<file path="src/rtl/depp_regfile.sv">
// depp_regfile: Digilent EPP slave exposing NUM_REGS 8-bit registers to the host
// and to fabric logic. The data-bus tristate lives at the top level; this block
// only provides o_depp_data / o_depp_data_oe.
// Optional feature macro: DEPP_AUTOINC_EN. When it is defined, every accepted
// data-strobe cycle post-increments the address register.
module depp_regfile #(
  parameter int NUM_REGS    = 16,
  parameter int ADDR_W      = 8,
  parameter int SYNC_STAGES = 2,
  parameter int TIMEOUT_CYC = 255
) (
  input  logic                  i_clk,
  input  logic                  i_rst,
  input  logic                  i_depp_astb_n,
  input  logic                  i_depp_dstb_n,
  input  logic                  i_depp_write_n,
  input  logic [7:0]            i_depp_data,
  output logic [7:0]            o_depp_data,
  output logic                  o_depp_data_oe,
  output logic                  o_depp_wait,
  output logic [NUM_REGS*8-1:0] o_regs,
  input  logic                  i_usr_we,
  input  logic [ADDR_W-1:0]     i_usr_addr,
  input  logic [7:0]            i_usr_wdata,
  output logic                  o_wr_stb,
  output logic [ADDR_W-1:0]     o_wr_addr,
  output logic                  o_timeout
);

  localparam int IDX_W = (NUM_REGS > 1) ? $clog2(NUM_REGS) : 1;
  localparam int CNT_W = $clog2(TIMEOUT_CYC + 1);
  localparam logic [ADDR_W:0]  NREGS  = (ADDR_W+1)'(NUM_REGS);
  localparam logic [CNT_W-1:0] TO_MAX = CNT_W'(TIMEOUT_CYC);
  localparam logic [CNT_W-1:0] TO_PRE = CNT_W'(TIMEOUT_CYC - 1);

  typedef enum logic {S_IDLE, S_RELEASE} state_t;

  state_t                          r_state;
  logic [SYNC_STAGES-1:0]          r_astb_sync;
  logic [SYNC_STAGES-1:0]          r_dstb_sync;
  logic [SYNC_STAGES-1:0]          r_wrn_sync;
  logic [SYNC_STAGES-1:0][7:0]     r_data_sync;
  logic [ADDR_W-1:0]               r_addr;
  logic [CNT_W-1:0]                r_cnt;
  logic [7:0]                      r_regs [NUM_REGS];

  logic                            w_astb;
  logic                            w_dstb;
  logic                            w_wrn;
  logic [7:0]                      w_data;
  logic                            w_host_in_rng;
  logic                            w_usr_in_rng;
  logic [IDX_W-1:0]                w_host_idx;
  logic [IDX_W-1:0]                w_usr_idx;

  assign w_astb        = r_astb_sync[SYNC_STAGES-1];
  assign w_dstb        = r_dstb_sync[SYNC_STAGES-1];
  assign w_wrn         = r_wrn_sync[SYNC_STAGES-1];
  assign w_data        = r_data_sync[SYNC_STAGES-1];
  assign w_host_in_rng = ({1'b0, r_addr} < NREGS);
  assign w_usr_in_rng  = ({1'b0, i_usr_addr} < NREGS);
  assign w_host_idx    = r_addr[IDX_W-1:0];
  assign w_usr_idx     = i_usr_addr[IDX_W-1:0];

  // Flatten the register array onto the fabric-facing bus.
  genvar g;
  generate
    for (g = 0; g < NUM_REGS; g++) begin : g_regs_out
      assign o_regs[8*g +: 8] = r_regs[g];
    end
  endgenerate

  // Synchronisers. Strobes reset to the asserted level so that a strobe already
  // low when reset ends never looks like a fresh falling edge to the FSM.
  always_ff @(posedge i_clk) begin
    if (i_rst) begin
      r_astb_sync <= '0;
      r_dstb_sync <= '0;
      r_wrn_sync  <= '1;
      r_data_sync <= '0;
    end else begin
      r_astb_sync <= {r_astb_sync[SYNC_STAGES-2:0], i_depp_astb_n};
      r_dstb_sync <= {r_dstb_sync[SYNC_STAGES-2:0], i_depp_dstb_n};
      r_wrn_sync  <= {r_wrn_sync[SYNC_STAGES-2:0], i_depp_write_n};
      r_data_sync <= {r_data_sync[SYNC_STAGES-2:0], i_depp_data};
    end
  end

  // Handshake FSM plus register file; the host write is placed after the fabric
  // write so it overrides a same-edge fabric write to the same register.
  always_ff @(posedge i_clk) begin
    if (i_rst) begin
      r_state        <= S_RELEASE;
      r_addr         <= '0;
      r_cnt          <= '0;
      o_depp_data    <= '0;
      o_depp_data_oe <= 1'b0;
      o_depp_wait    <= 1'b0;
      o_wr_stb       <= 1'b0;
      o_wr_addr      <= '0;
      o_timeout      <= 1'b0;
      for (int k = 0; k < NUM_REGS; k++) r_regs[k] <= '0;
    end else begin
      o_wr_stb  <= 1'b0;
      o_timeout <= 1'b0;

      if (i_usr_we && w_usr_in_rng) r_regs[w_usr_idx] <= i_usr_wdata;

      case (r_state)
        S_IDLE: begin
          if (!w_astb) begin
            if (!w_wrn) begin
              r_addr <= w_data[ADDR_W-1:0];
            end else begin
              o_depp_data    <= 8'(r_addr);
              o_depp_data_oe <= 1'b1;
            end
            o_depp_wait <= 1'b1;
            r_cnt       <= '0;
            r_state     <= S_RELEASE;
          end else if (!w_dstb) begin
            if (!w_wrn) begin
              if (w_host_in_rng) begin
                r_regs[w_host_idx] <= w_data;
                o_wr_stb           <= 1'b1;
                o_wr_addr          <= r_addr;
              end
            end else begin
              o_depp_data    <= w_host_in_rng ? r_regs[w_host_idx] : 8'h00;
              o_depp_data_oe <= 1'b1;
            end
`ifdef DEPP_AUTOINC_EN
            r_addr <= r_addr + 1'b1;
`endif
            o_depp_wait <= 1'b1;
            r_cnt       <= '0;
            r_state     <= S_RELEASE;
          end
        end
        S_RELEASE: begin
          if (w_astb && w_dstb) begin
            o_depp_wait    <= 1'b0;
            o_depp_data_oe <= 1'b0;
            r_cnt          <= '0;
            r_state        <= S_IDLE;
          end else if (r_cnt != TO_MAX) begin
            // Saturating count; the forced release happens exactly once.
            r_cnt <= r_cnt + 1'b1;
            if (r_cnt == TO_PRE) begin
              o_depp_wait    <= 1'b0;
              o_depp_data_oe <= 1'b0;
              o_timeout      <= 1'b1;
            end
          end
        end
        default: r_state <= S_RELEASE;
      endcase
    end
  end

endmodule

</file>
<file path="config.mk">
export PLATFORM = ihp-sg13g2
export DESIGN_NAME = depp_regfile
export DESIGN_NICKNAME = d
export VERILOG_FILES = /design/src/rtl/depp_regfile.sv
export SDC_FILE = /design/constraint.sdc
export NUM_CORES = 1
export LEC_CHECK = 0
export ABC_CLOCK_PERIOD_IN_PS = 1400
export BUFFER_PORTS_ARGS = -buffer_cell sg13g2_buf_2
export CAP_MARGIN = 20
export CORE_MARGIN = 25
export CORE_UTILIZATION = 52
export DETAILED_ROUTE_END_ITERATION = 6
export HOLD_SLACK_MARGIN = 0.1
export PLACE_DENSITY = 0.84
export SLEW_MARGIN = 20
export SYNTH_ARGS = -nofsm -noshare
export SYNTH_HDL_FRONTEND = slang
export SYNTH_SLANG_ARGS = --single-unit
</file>
<file path="constraint.sdc">
create_clock -name i_clk -period 1.4 [get_ports i_clk]
set_input_delay 0.28 -clock i_clk [delete_from_list [all_inputs] [get_ports i_clk]]
set_output_delay 0.28 -clock i_clk [all_outputs]
set_load 0.02 [all_outputs]
</file>
Yosys cells after proc, flatten, opt, wreduce, memory -nomap -nowiden
Memories as Yosys holds them, arrays and structs flattened. A register that Yosys moved wholly into a read port is not among the register bits.
Cells that the tools add are included.
Widths: inputs -> output; s select.
{"block": "word_totals", "word_cells": 86, "memories": 1, "inputBits": 30, "ff_bits": 59, "out_inout_bits": 148, "ram_bits": 128}
{"block": "classes", "bitwise_logic": 5, "addsub": 1, "eq_ne": 6, "magnitude_cmp": 2, "reduce_logical": 12, "muxes": 45}
{"name": "r_regs", "words": 16, "width": 8, "read_ports": 17, "rd_ports_with_merged_regs": 1, "wr": 16, "line": "45", "text": "logic [7:0] r_regs [NUM_REGS];"}
{"op": "$mux 8", "count": 11}
{"op": "$mux 1", "count": 26}
{"op": "$lt 8x5->1 const B", "count": 2}
{"op": "$mux 4", "count": 4}
{"op": "$pmux 8 s2", "count": 1}
{"op": "$reduce_or 8->1", "count": 2}
{"op": "$add 8x1->8 const B", "count": 1}
{"op": "$eq 8x8->1 const B", "count": 1}
{"op": "$ne 8x8->1 const B", "count": 1}
{"op": "$ne 3x1->1 const B", "count": 2}
{"op": "$pmux 1 s2", "count": 3}
{"op": "$reduce_and 3->1", "count": 2}
{"op": "$not 1->1", "count": 5}
{"op": "$reduce_and 5->1", "count": 1}
{"op": "$reduce_and 4->1", "count": 1}
{"op": "$reduce_bool 2->1", "count": 2}
{"op": "$reduce_or 4->1", "count": 1}
{"op": "$ne 3x3->1 const B", "count": 1}
{"op": "$logic_and 1x1->1", "count": 2}
{"op": "$ne 2x2->1 const B", "count": 1}
{"op": "$reduce_and 2->1", "count": 1}

Logic depth before layout (Yosys ltp)
Gate-level depths: netlist of run 1.
{"block": "depth", "ltp_word": 10, "ltp_mapped": 9, "depth_no_buf": 5}

Worst setup path before layout of run 1
No wires, ideal clock.
{"block": "synth_timing", "path_type": "input to register", "startpoint": "in i_rst", "endpoint": "mem r_regs[11][7]", "slack_ps": 53, "t_arrival_ps": 1219, "stages": 8, "required_time_ps": 1272, "cell_sequence": "buf_2 > or4_1 > buf_2 > nor4_2 > buf_2 > a21oi_2 > a221oi_1 > a21oi_1"}
{"element": "start, declared", "line": "13", "text": "input logic i_rst,"}
{"element": "end, declared", "line": "45"}

==> reports/qor.csv, run 1 <==
stage;metric;value;unit
run_status;status;finished with violations;
run_status;violations;fanout limit;
finish;n_antenna_cell;0;
clock_tree;ctsRootBufferMaster;buf_8;
power;p_leak;0.870;uW
clock_tree;cts.reportedPaths.clkPinSlew;0.03;ns
routing;dr.pass1.iters;4;
logic_synthesis;yosysTopAreaCell;dfrbpq_1;
power;power_density;556;nW/um2
floorplan;rows;49;
sta;setup_viol;0;
routing;via_per_inst;6.77;
finish;layoutNonFillerInstCount;1460;
sta;setup_tns;0;ns
clock_tree;cts_tree;built;
worst_setup_path;worstPathMaxFanout;5;
sta;setup_slack;0.0376;ns
sta;tightest_slew;0.302;ns
floorplan;dieArea;56100;um2
routing;ant_nets;0;
worst_hold_path;min_path_cells;1;
logic_synthesis;yosysWarnings;1;
sta;fmaxAchievable;734;MHz
clock_tree;clk_latency;0.38;ns
worst_setup_path;crit_path_cell_trace;nor4_2 -> nand4_1 -> buf_2 -> nor2_2 -> buf_1 -> a221oi_1 -> a21oi_1;
sta;drv_fanout;1;
logic_synthesis;synthDistinctLibCells;38;
run;drv_cap;0;
finish;final_nets;1491;
sta;fin_worst_skew;0.0113;ns
floorplan;io_pins;178;
worst_setup_path;cp.required;1.65;ns
worst_setup_path;r2r_cells;7;
worst_setup_path;r2r_start;r_addr[5];
worst_setup_path;crit_family;simple AND/OR/NAND/NOR gates;
clock_tree;htree_levels;5;
worst_setup_path;r2r_slack;0.04;ns
floorplan;initial_utilization;52.6;%
global_route;grt_pass1_vias;9374;
finish;drive_gt1_share;24.4;%
placed_design;finalWeightedCongestion;0.553;
placed_design;port_buffers;177;
placed_design;place_inst;1386;
global_route;antenna_found_initial;0;
floorplan;taps;0;
worst_setup_path;max_stage_delay;0.25;ns
placed_design;dp_hpwl;40600;um
logic_synthesis;synth.top_cell.area_share;51.6;%
worst_setup_path;worstPathArrival;1.62;ns
logic_synthesis;ys_ff_latch;191;
logic_synthesis;ys_top_cells_by_area;dfrbpq_1 52%, a221oi_1 10%, a21oi_1 7.9%, mux2_1 4.5%, nor2b_1 2.3%;
logic_synthesis;ys_seq_area_share;51.6;%
worst_hold_path;hold_path_end;w_data[2];
routing;routedWlPerCell;35.5;um
worst_hold_path;hp-class;reg2reg;
worst_setup_path;r2r_end;r_regs[9][7];
finish;multi_input_area;7490;um2
floorplan;core-area;34500;um2
sta;min_period;1.36;ns
routing;vias;9877;
global_route;grt_remaining_overflow;0;
logic_synthesis;synthesis.area;18100;um2
power;ir_worst_vdd;16700;uV
worst_setup_path;startpoint_type;flip-flop;
sta;slew_headroom;88.0;%
routing;post-route-drc-count;0;
sta;drv_slew;0;
global_route;gr-usage-all-layers;12.0;%
routing;dr.first_iter.drc_count;956;
clock_tree;clock-sinks;191;
logic_synthesis;avgSynthCellArea;18.4;um2
sta;hold_violations;0;
placed_design;dp_slack;-0.193;ns
worst_setup_path;end_kind;flip-flop;
worst_hold_path;holdCritStartpoint;r_data_sync[2];
clock_tree;cts_buffer_depth;3;
floorplan;die_h;237;um
routing;routed_wl;51800;um
finish;ff_latch_area;9360;um2
worst_setup_path;cpMaxStageDelayCell;nor4_2;
finish;nFillCells;1600;
sta;fin_crit_sh;97.3;%
floorplan;die_w;237;um
global_route;grt_max_degree;17;
clock_tree;cts_buffers;49;
power;total_power;12900;uW
logic_synthesis;synth_cells;986;
worst_setup_path;crit_buf_inv;2;
finish;area_growth_syn_to_layout;28.2;%
global_route;grt_pass1_wl;73800;um
worst_setup_path;path_class;reg2reg;
==> layout by cell type, fill, tap and decap left out, types with 22 or more instances in the layout <==
cell type,n
a21oi_1,158
buf_1,90
buf_2,224
o21ai_1,22
and2_1,40
nor2b_1,47
a221oi_1,126
mux2_1,45
buf_8,52
nand2_1,43
a21oi_2,22
nor2_1,29
dfrbpq_1,188
tiehi,191
==> power by group <==
part | internal (uW) | total, uW | switching, uW
Sequential | 7420 | 7440 | 21.7
Clock | 3390 | 5100 | 1700
Combinational | 106 | 389 | 282
==> state kept, by name (all words and copies together), names as in the netlist, 2 cells and up, named ones only <==
signal       flops
o_depp_data      8
o_wr_addr        8
r_addr           8
r_astb_sync      2
r_cnt            8
r_data_sync      8
r_dstb_sync      2
r_regs         128
r_wrn_sync       2
w_data           8
==> cells in the mapped netlist, drive strengths merged <==
cell type    n
nand4       12
dfrbpq     191
nor2        41
a221oi     126
inv         19
or3          2
a21oi      180
nand2b      15
mux2        45
or4          1
nand3b       7
o21ai       22
mux4         5
nand2       46
buf        117
tiehi        1
and2        41
nor2b       47
or2          8
nor4        18
and3         6
xnor2        1
a21o         1
nand3       18
nor3         7
a22oi        9
==> per-layer routing <==
layer	wire length, um	vias up	part of all wire [%]	global-route usage [%]
Metal4	4680	45	9.0	1.07
Metal5	451	-	0.87	0.175
Metal2	23900	4563	46	29.0
Metal1	-	4575	-	-
Metal3	22700	694	44	18.9
==> final cells by class <==
cell class,instances,share of cell area (%)
multi-input cells,658,32.2
repair buffers,351,14.7
clock buffers,49,6.46
flip-flops and latches,191,40.2
tie cells,191,5.96
inverters,19,0.460
clock inverters,1,0.0234
==> repair_timing <==
| item | 4_1_cts | 5_1_grt |
|---|---|---|
| gates resized for setup | 0 | 12 |
| hold buffers | 11 | 0 |
| hold endpoints to repair | 11 | 0 |
| pin swaps | 1 | 12 |
| setup buffers | 2 | 11 |
| gates cloned | 0 | 0 |
| endpoints found under the setup margin | 1 | 65 |
==> cell families after synthesis <==
group           synth area share (%)
compound gates                  21.4
simple gates                    14.1
flops                           51.6
buf+inv                         7.22
mux                             5.55
xor+xnor                      0.0800
other cells                   0.0400
==> worst max-delay path by stage <==
stage | startpoint | endpoint | slack (ns) | cells after the start
floorplan | i_rst | r_regs[11][7] | 0.05 | 8
global placement | i_rst | r_regs[3][5] | -0.15 | 7
detailed placement | i_rst | r_regs[3][7] | -0.19 | 7
CTS | r_addr[6] | r_regs[12][6] | 0.03 | 6
global route | r_addr[5] | r_regs[10][2] | -0.005 | 7
finish | r_addr[5] | r_regs[9][7] | 0.04 | 7
==> per-stage QoR <==
| step | hold WS, ns | utilization [%] | instance area, um2 |
|---|---|---|---|
| after floorplan | 0.246 | - | 19500 |
| after CTS | 0.254 | 67.0 | 23100 |
| final | 0.256 | 67.4 | 23300 |
| after global routing | 0.256 | 67.4 | 23300 |
| after global placement | 0.247 | 62.1 | 21400 |
| after detailed placement | 0.249 | 62.1 | 21400 |
(Power assumes the default switching activity.)
==> run 2, diff against run 1 <==
--- a/config.mk
+++ b/config.mk
@@ -6,12 +6,13 @@
 export NUM_CORES = 1
 export LEC_CHECK = 0
-export ABC_CLOCK_PERIOD_IN_PS = 1400
+export ABC_CLOCK_PERIOD_IN_PS = 1600
 export BUFFER_PORTS_ARGS = -buffer_cell sg13g2_buf_2
 export CAP_MARGIN = 20
 export CORE_MARGIN = 25
-export CORE_UTILIZATION = 52
+export CORE_UTILIZATION = 55
 export DETAILED_ROUTE_END_ITERATION = 6
 export HOLD_SLACK_MARGIN = 0.1
-export PLACE_DENSITY = 0.84
+export PLACE_DENSITY = 0.85
+export SETUP_SLACK_MARGIN = 0.15
 export SLEW_MARGIN = 20
 export SYNTH_ARGS = -nofsm -noshare
==> constraint.sdc (replaced) <==
create_clock -name i_clk -period 1.6 [get_ports i_clk]
set_input_delay 0.32 -clock i_clk [delete_from_list [all_inputs] [get_ports i_clk]]
set_output_delay 0.32 -clock i_clk [all_outputs]
set_load 0.01 [all_outputs]
==> run 2 against run 1 <==
Effect of this change:
- the flow still finishes with violations (fanout limit)
- sequential share of layout area up 0.76 points
- critical path depth increased by 1
- clock skew decreased by 0.0019 ns
- utilization is 3.6 points higher
- hold slack worse by 0.049 ns
- sequential power shrank 13%
- sequential cell count did not move
- clock power decreased by 13%
- power shrank 13%
- die area fell by 4.3%
- cell count shrank 2.3%
- via count barely moved
- critical endpoint is now r_regs[0][5]
- largest power group unchanged
==> reports/qor.csv, run 2 (synthesis gave the netlist of run 1 again) <==
stage;metric;value;unit
placed_design;placed_area;21000;um2
finish;area_growth_syn_to_layout;25.8;%
finish;final_nets;1458;
finish;mostFrequentLayoutCell;buf_2;
global_route;top_usage_layer;Metal2;
routing;routedWlPerCell;35.6;um
worst_setup_path;path_class;reg2reg;
finish;final_area;22800;um2
sta;holdWs;0.207;ns
sta;drv_slew;0;
worst_setup_path;r2r_slack;0.21;ns
sta;setup_tns;0;ns
sta;fin_worst_skew;0.00944;ns
clock_tree;cts_tree;built;
finish;drive_gt1_share;22.5;%
routing;ant_nets;0;
placed_design;port_buffers;177;
finish;layoutNonFillerInstCount;1427;
placed_design;dp_hpwl;40000;um
clock_tree;htree_levels;5;
global_route;gr-usage-all-layers;12.1;%
sta;setup_viol;0;
sta;rsz0062_at_grt;no;
worst_hold_path;hp-class;in2reg;
global_route;grt_max_degree;17;
worst_setup_path;end_kind;flip-flop;
clock_tree;cts.reportedPaths.clkPinSlew;0.03;ns
routing;via_per_inst;6.93;
sta;min_period;1.39;ns
worst_setup_path;cp.required;1.84;ns
routing;dr.pass1.iters;5;
floorplan;die_h;232;um
worst_setup_path;worstPathArrival;1.63;ns
floorplan;dieArea;53700;um2
placed_design;place_inst;1351;
placed_design;dp_slack;0.0197;ns
global_route;antenna_found_initial;0;
worst_setup_path;r2r_cells;8;
floorplan;core-area;32100;um2
routing;dr.first_iter.drc_count;1151;
clock_tree;cts_buffers;49;
global_route;metal2_usage;29.8;%
clock_tree;ctsRootBufferMaster;buf_8;
sta;hold_violations;0;
run_status;status;finished with violations;
clock_tree;clock-sinks;191;
worst_setup_path;r2r_start;r_addr[7];
global_route;grt_pass1_wl;73200;um
global_route;gr-usage-metal3;19.1;%
power;ir_worst_vdd;8490;uV
floorplan;die_w;232;um
finish;top_register;r_regs;
finish;nFillCells;1412;
floorplan;taps;0;
clock_tree;cts_buffer_depth;3;
power;p_leak;0.747;uW
worst_hold_path;holdCritStartpoint;i_rst;
routing;routed_wl;50900;um
worst_setup_path;r2r_end;r_regs[0][5];
routing;post-route-drc-count;0;
sta;setup_slack;0.213;ns
sta;drv_fanout;1;
floorplan;initial_utilization;56.5;%
worst_setup_path;startpoint_type;flip-flop;
sta;tightest_slew;0.334;ns
finish;final_cell_mix;202 x buf_2, 191 x tiehi, 190 x dfrbpq_1;
sta;slew_headroom;86.7;%
power;power_density;495;nW/um2
floorplan;io_pins;178;
worst_hold_path;hold_path_end;r_cnt[1];
worst_setup_path;worstPathMaxFanout;7;
run;drv_cap;0;
run_status;violations;fanout limit;
worst_hold_path;min_path_cells;3;
global_route;grt_pass1_vias;9327;
routing;vias;9886;
global_route;grt_remaining_overflow;0;
sta;fin_crit_sh;86.7;%
placed_design;finalWeightedCongestion;0.573;
global_route;use_metal4;0.881;%
finish;n_antenna_cell;0;
sta;fmaxAchievable;721;MHz
clock_tree;clk_latency;0.38;ns
floorplan;rows;47;
finish;largest_reg_flops;128;
[run 2: cell count changes in the layout (fill, tap and decap cells not counted), moves of 2 or more]
cell / before / now
buf_2: 224 / 202
buf_8: 52 / 44
buf_4: 7 / 5
dfrbpq_1: 188 / 190
dfrbpq_2: 3 / 1
[run 2: how the worst max path moves through the flow]
| stage | startpoint | end | slack [ns] | depth (start not counted) |
|---|---|---|---|---|
| 2_1_floorplan | i_rst | r_regs[11][7] | 0.21 | 8 |
| 3_3_place_gp | i_rst | r_regs[11][1] | 0.07 | 8 |
| 3_5_place_dp | i_rst | r_regs[15][3] | 0.02 | 8 |
| 4_1_cts | flip-flop | o_depp_data[1] | 0.19 | 6 |
| 5_1_grt | r_wrn_sync[1] | r_regs[5][7] | 0.15 | 8 |
| 6_report | r_addr[7] | r_regs[0][5] | 0.21 | 8 |
[run 2: area by class of cell]
class	instances	area (um2)	share of cell area [%]
tie	191	1390	6.07
clock buffer	49	1500	6.59
timing repair buffer	318	2990	13.1
sequential	191	9360	41.0
inverter	19	107	0.469
multi-input combinational	658	7480	32.7
clock inverter	1	5.44	0.0238
[run 2: report_power, final]
part	internal (uW)	switching, uW
Sequential	6500	18.1
Clock	2970	1480
Combinational	88.7	238
[run 2: per-layer routing]
layer	wire, um	vias up
Metal3	22400	708
Metal2	23400	4655
Metal5	155	-
Metal1	-	4495
Metal4	4870	28
[run 2: critical path: stages, from the launching register on]
cell and delay (ns):
dfrbpq_1 0.20, nor4_2 0.14, buf_2 0.14, nand4_1 0.12, buf_1 0.17, nor2_2 0.16, buf_2 0.17, a221oi_1 0.06
a21oi_1 0.10
[run 2: stage by stage]
| step | total power [uW] | utilization [%] |
|---|---|---|
| after global routing | 11500 | 71.0 |
| after floorplan | 6760 | - |
| final | 11300 | 71.0 |
| after CTS | 11300 | 70.7 |
| after global placement | 6850 | 65.3 |
| after detailed placement | 6860 | 65.3 |
[run 2: timing repair]
action,CTS,global route
endpoints found under the setup margin,7,42
gates resized for setup,0,8
pin swaps,2,6
setup buffers,2,13
hold buffers,11,0
endpoints found under the hold margin,11,0
==> run 3, diff against run 2 <==
CAP_MARGIN = unset   (was 20)
CTS_BUF_LIST = sg13g2_buf_8   (was unset)
==> run 3 against run 2 <==
Effect of this change:
- the flow still finishes with violations (fanout limit)
- setup slack worse by 0.058 ns
- clock skew up 0.00076 ns
- non-clock buffer count fell by 20
==> reports/qor.csv, run 3 (synthesis gave the netlist of run 1 again) <==
stage;metric;value;unit
global_route;metal2_usage;29.0;%
finish;utilization;69.2;%
finish;drive_gt1_share;22.7;%
global_route;use_metal4;1.27;%
worst_setup_path;worstPathArrival;1.63;ns
global_route;gr-usage-all-layers;12.0;%
clock_tree;cts.reportedPaths.clkPinSlew;0.03;ns
worst_hold_path;min_path_cells;2;
clock_tree;clock-sinks;191;
worst_setup_path;end_kind;flip-flop;
global_route;gr-usage-metal3;19.0;%
finish;top_register;r_regs;
power;power_density;468;nW/um2
worst_setup_path;worstPathMaxFanout;6;
power;p_leak;0.764;uW
finish;final_nets;1438;
clock_tree;cts_buffers;49;
floorplan;die_h;232;um
clock_tree;ctsHoldBuffers;0;
sta;drv_slew;0;
routing;dr.first_iter.drc_count;1295;
sta;fin_worst_skew;0.0102;ns
placed_design;place_inst;1351;
clock_tree;cts_buffer_depth;3;
run_status;status;finished with violations;
finish;final_cell_mix;201 x buf_2, 191 x tiehi, 190 x dfrbpq_1;
worst_setup_path;startpoint_type;flip-flop;
floorplan;rows;47;
clock_tree;ctsRootBufferMaster;buf_8;
worst_setup_path;path_class;reg2reg;
finish;nFillCells;1481;
routing;ant_nets;0;
routing;routedWlPerCell;35.7;um
finish;largest_reg_flops;128;
sta;setup_viol;0;
finish;mostFrequentLayoutCell;buf_2;
worst_hold_path;hp-class;in2reg;
floorplan;initial_utilization;56.5;%
clock_tree;htree_levels;5;
worst_setup_path;crit_path_cell_trace;nor4_2 -> buf_2 -> nand4_1 -> buf_1 -> nor2_2 -> buf_1 -> a221oi_1 -> a21oi_1;
worst_setup_path;crit_top_cell;buf_1;
sta;fmaxAchievable;692;MHz
floorplan;die_w;232;um
sta;min_period;1.44;ns
global_route;grt_pass1_vias;9294;
global_route;grt_remaining_overflow;0;
clock_tree;cts_tree;built;
worst_setup_path;cp.required;1.78;ns
sta;tightest_slew;0.315;ns
sta;hold_violations;0;
floorplan;io_pins;178;
routing;post-route-drc-count;0;
routing;via_per_inst;6.94;
floorplan;dieArea;53700;um2
placed_design;port_buffers;177;
worst_setup_path;max_stage_delay;0.20;ns
placed_design;finalWeightedCongestion;0.573;
finish;layoutNonFillerInstCount;1407;
clock_tree;clk_latency;0.31;ns
power;total_power;10400;uW
floorplan;taps;0;
global_route;grt_pass1_wl;72700;um
sta;drv_fanout;1;
global_route;grt_max_degree;17;
sta;setup_tns;0;ns
global_route;antenna_found_initial;0;
global_route;top_usage_layer;Metal2;
finish;n_antenna_cell;0;
worst_setup_path;cpMaxStageDelayCell;dfrbpq_1;
placed_design;dp_hpwl;40000;um
floorplan;core-area;32100;um2
sta;fin_crit_sh;90.3;%
worst_setup_path;r2r_cells;8;
sta;rsz0062_at_grt;yes;
run;drv_cap;0;
routing;routed_wl;50300;um
run_status;violations;fanout limit;
power;ir_worst_vdd;10000;uV
routing;vias;9769;
routing;dr.pass1.iters;5;
finish;area_growth_syn_to_layout;22.5;%
sta;slew_headroom;87.4;%
==> run 3: area by class of cell <==
class	instances	area [um2]	area share [%]
tie cells	191	1390	6.24
clock buffers	49	1160	5.20
inverters	19	107	0.482
repair buffers	298	2740	12.3
multi-input cells	658	7480	33.6
flip-flops and latches	191	9360	42.1
clock inverters	1	5.44	0.0245
==> run 3: final timing paths <==
| check | startpoint | to | slack [ns] |
|---|---|---|---|
| setup reg to reg | r_addr[7] | r_regs[5][0] | 0.16 |
| setup / recovery | r_addr[7] | r_regs[5][0] | 0.16 |
| hold / removal | i_depp_data[5] | r_data_sync[5] | 0.16 |
| hold reg to reg | r_dstb_sync[0] | r_dstb_sync[1] | 0.26 |
==> run 3: worst max-delay path, delay by kind of cell, from the launching register on <==
kind,cells,cell delay (ns)
flip-flops,1,0.20
AO/OA/AOI/OAI,2,0.16
AND/OR/NAND/NOR,3,0.46
buffers and inverters,3,0.50
==> run 3: timing repair <==
item	CTS	global route
gates resized for setup	0	8
setup endpoints to repair	5	46
setup buffers	2	4
pin swaps	2	3
endpoints found under the hold margin	0	0
==> run 3: routing by layer <==
| layer | wire [um] | up-vias | part of all wire, % |
|---|---|---|---|
| Metal1 | - | 4469 | - |
| Metal4 | 4820 | 18 | 9.6 |
| Metal3 | 22300 | 662 | 44 |
| Metal5 | 178 | - | 0.35 |
| Metal2 | 22900 | 4620 | 46 |
==> run 3: report_power, final <==
group          switching, uW  internal, uW
sequential              18.3          6500
combinational            235          74.3
clock                   1350          2240
total                   1600          8810
==> run 3: per-stage QoR <==
stage / instance area, um2 / worst slack, ns / hold WS [ns]
floorplan: 19500 / 0.213 / 0.246
global placement: 21000 / 0.0691 / 0.248
detailed placement: 21000 / 0.0197 / 0.249
CTS: 22200 / 0.180 / 0.140
global route: 22200 / 0.106 / 0.124
finish: 22200 / 0.155 / 0.163
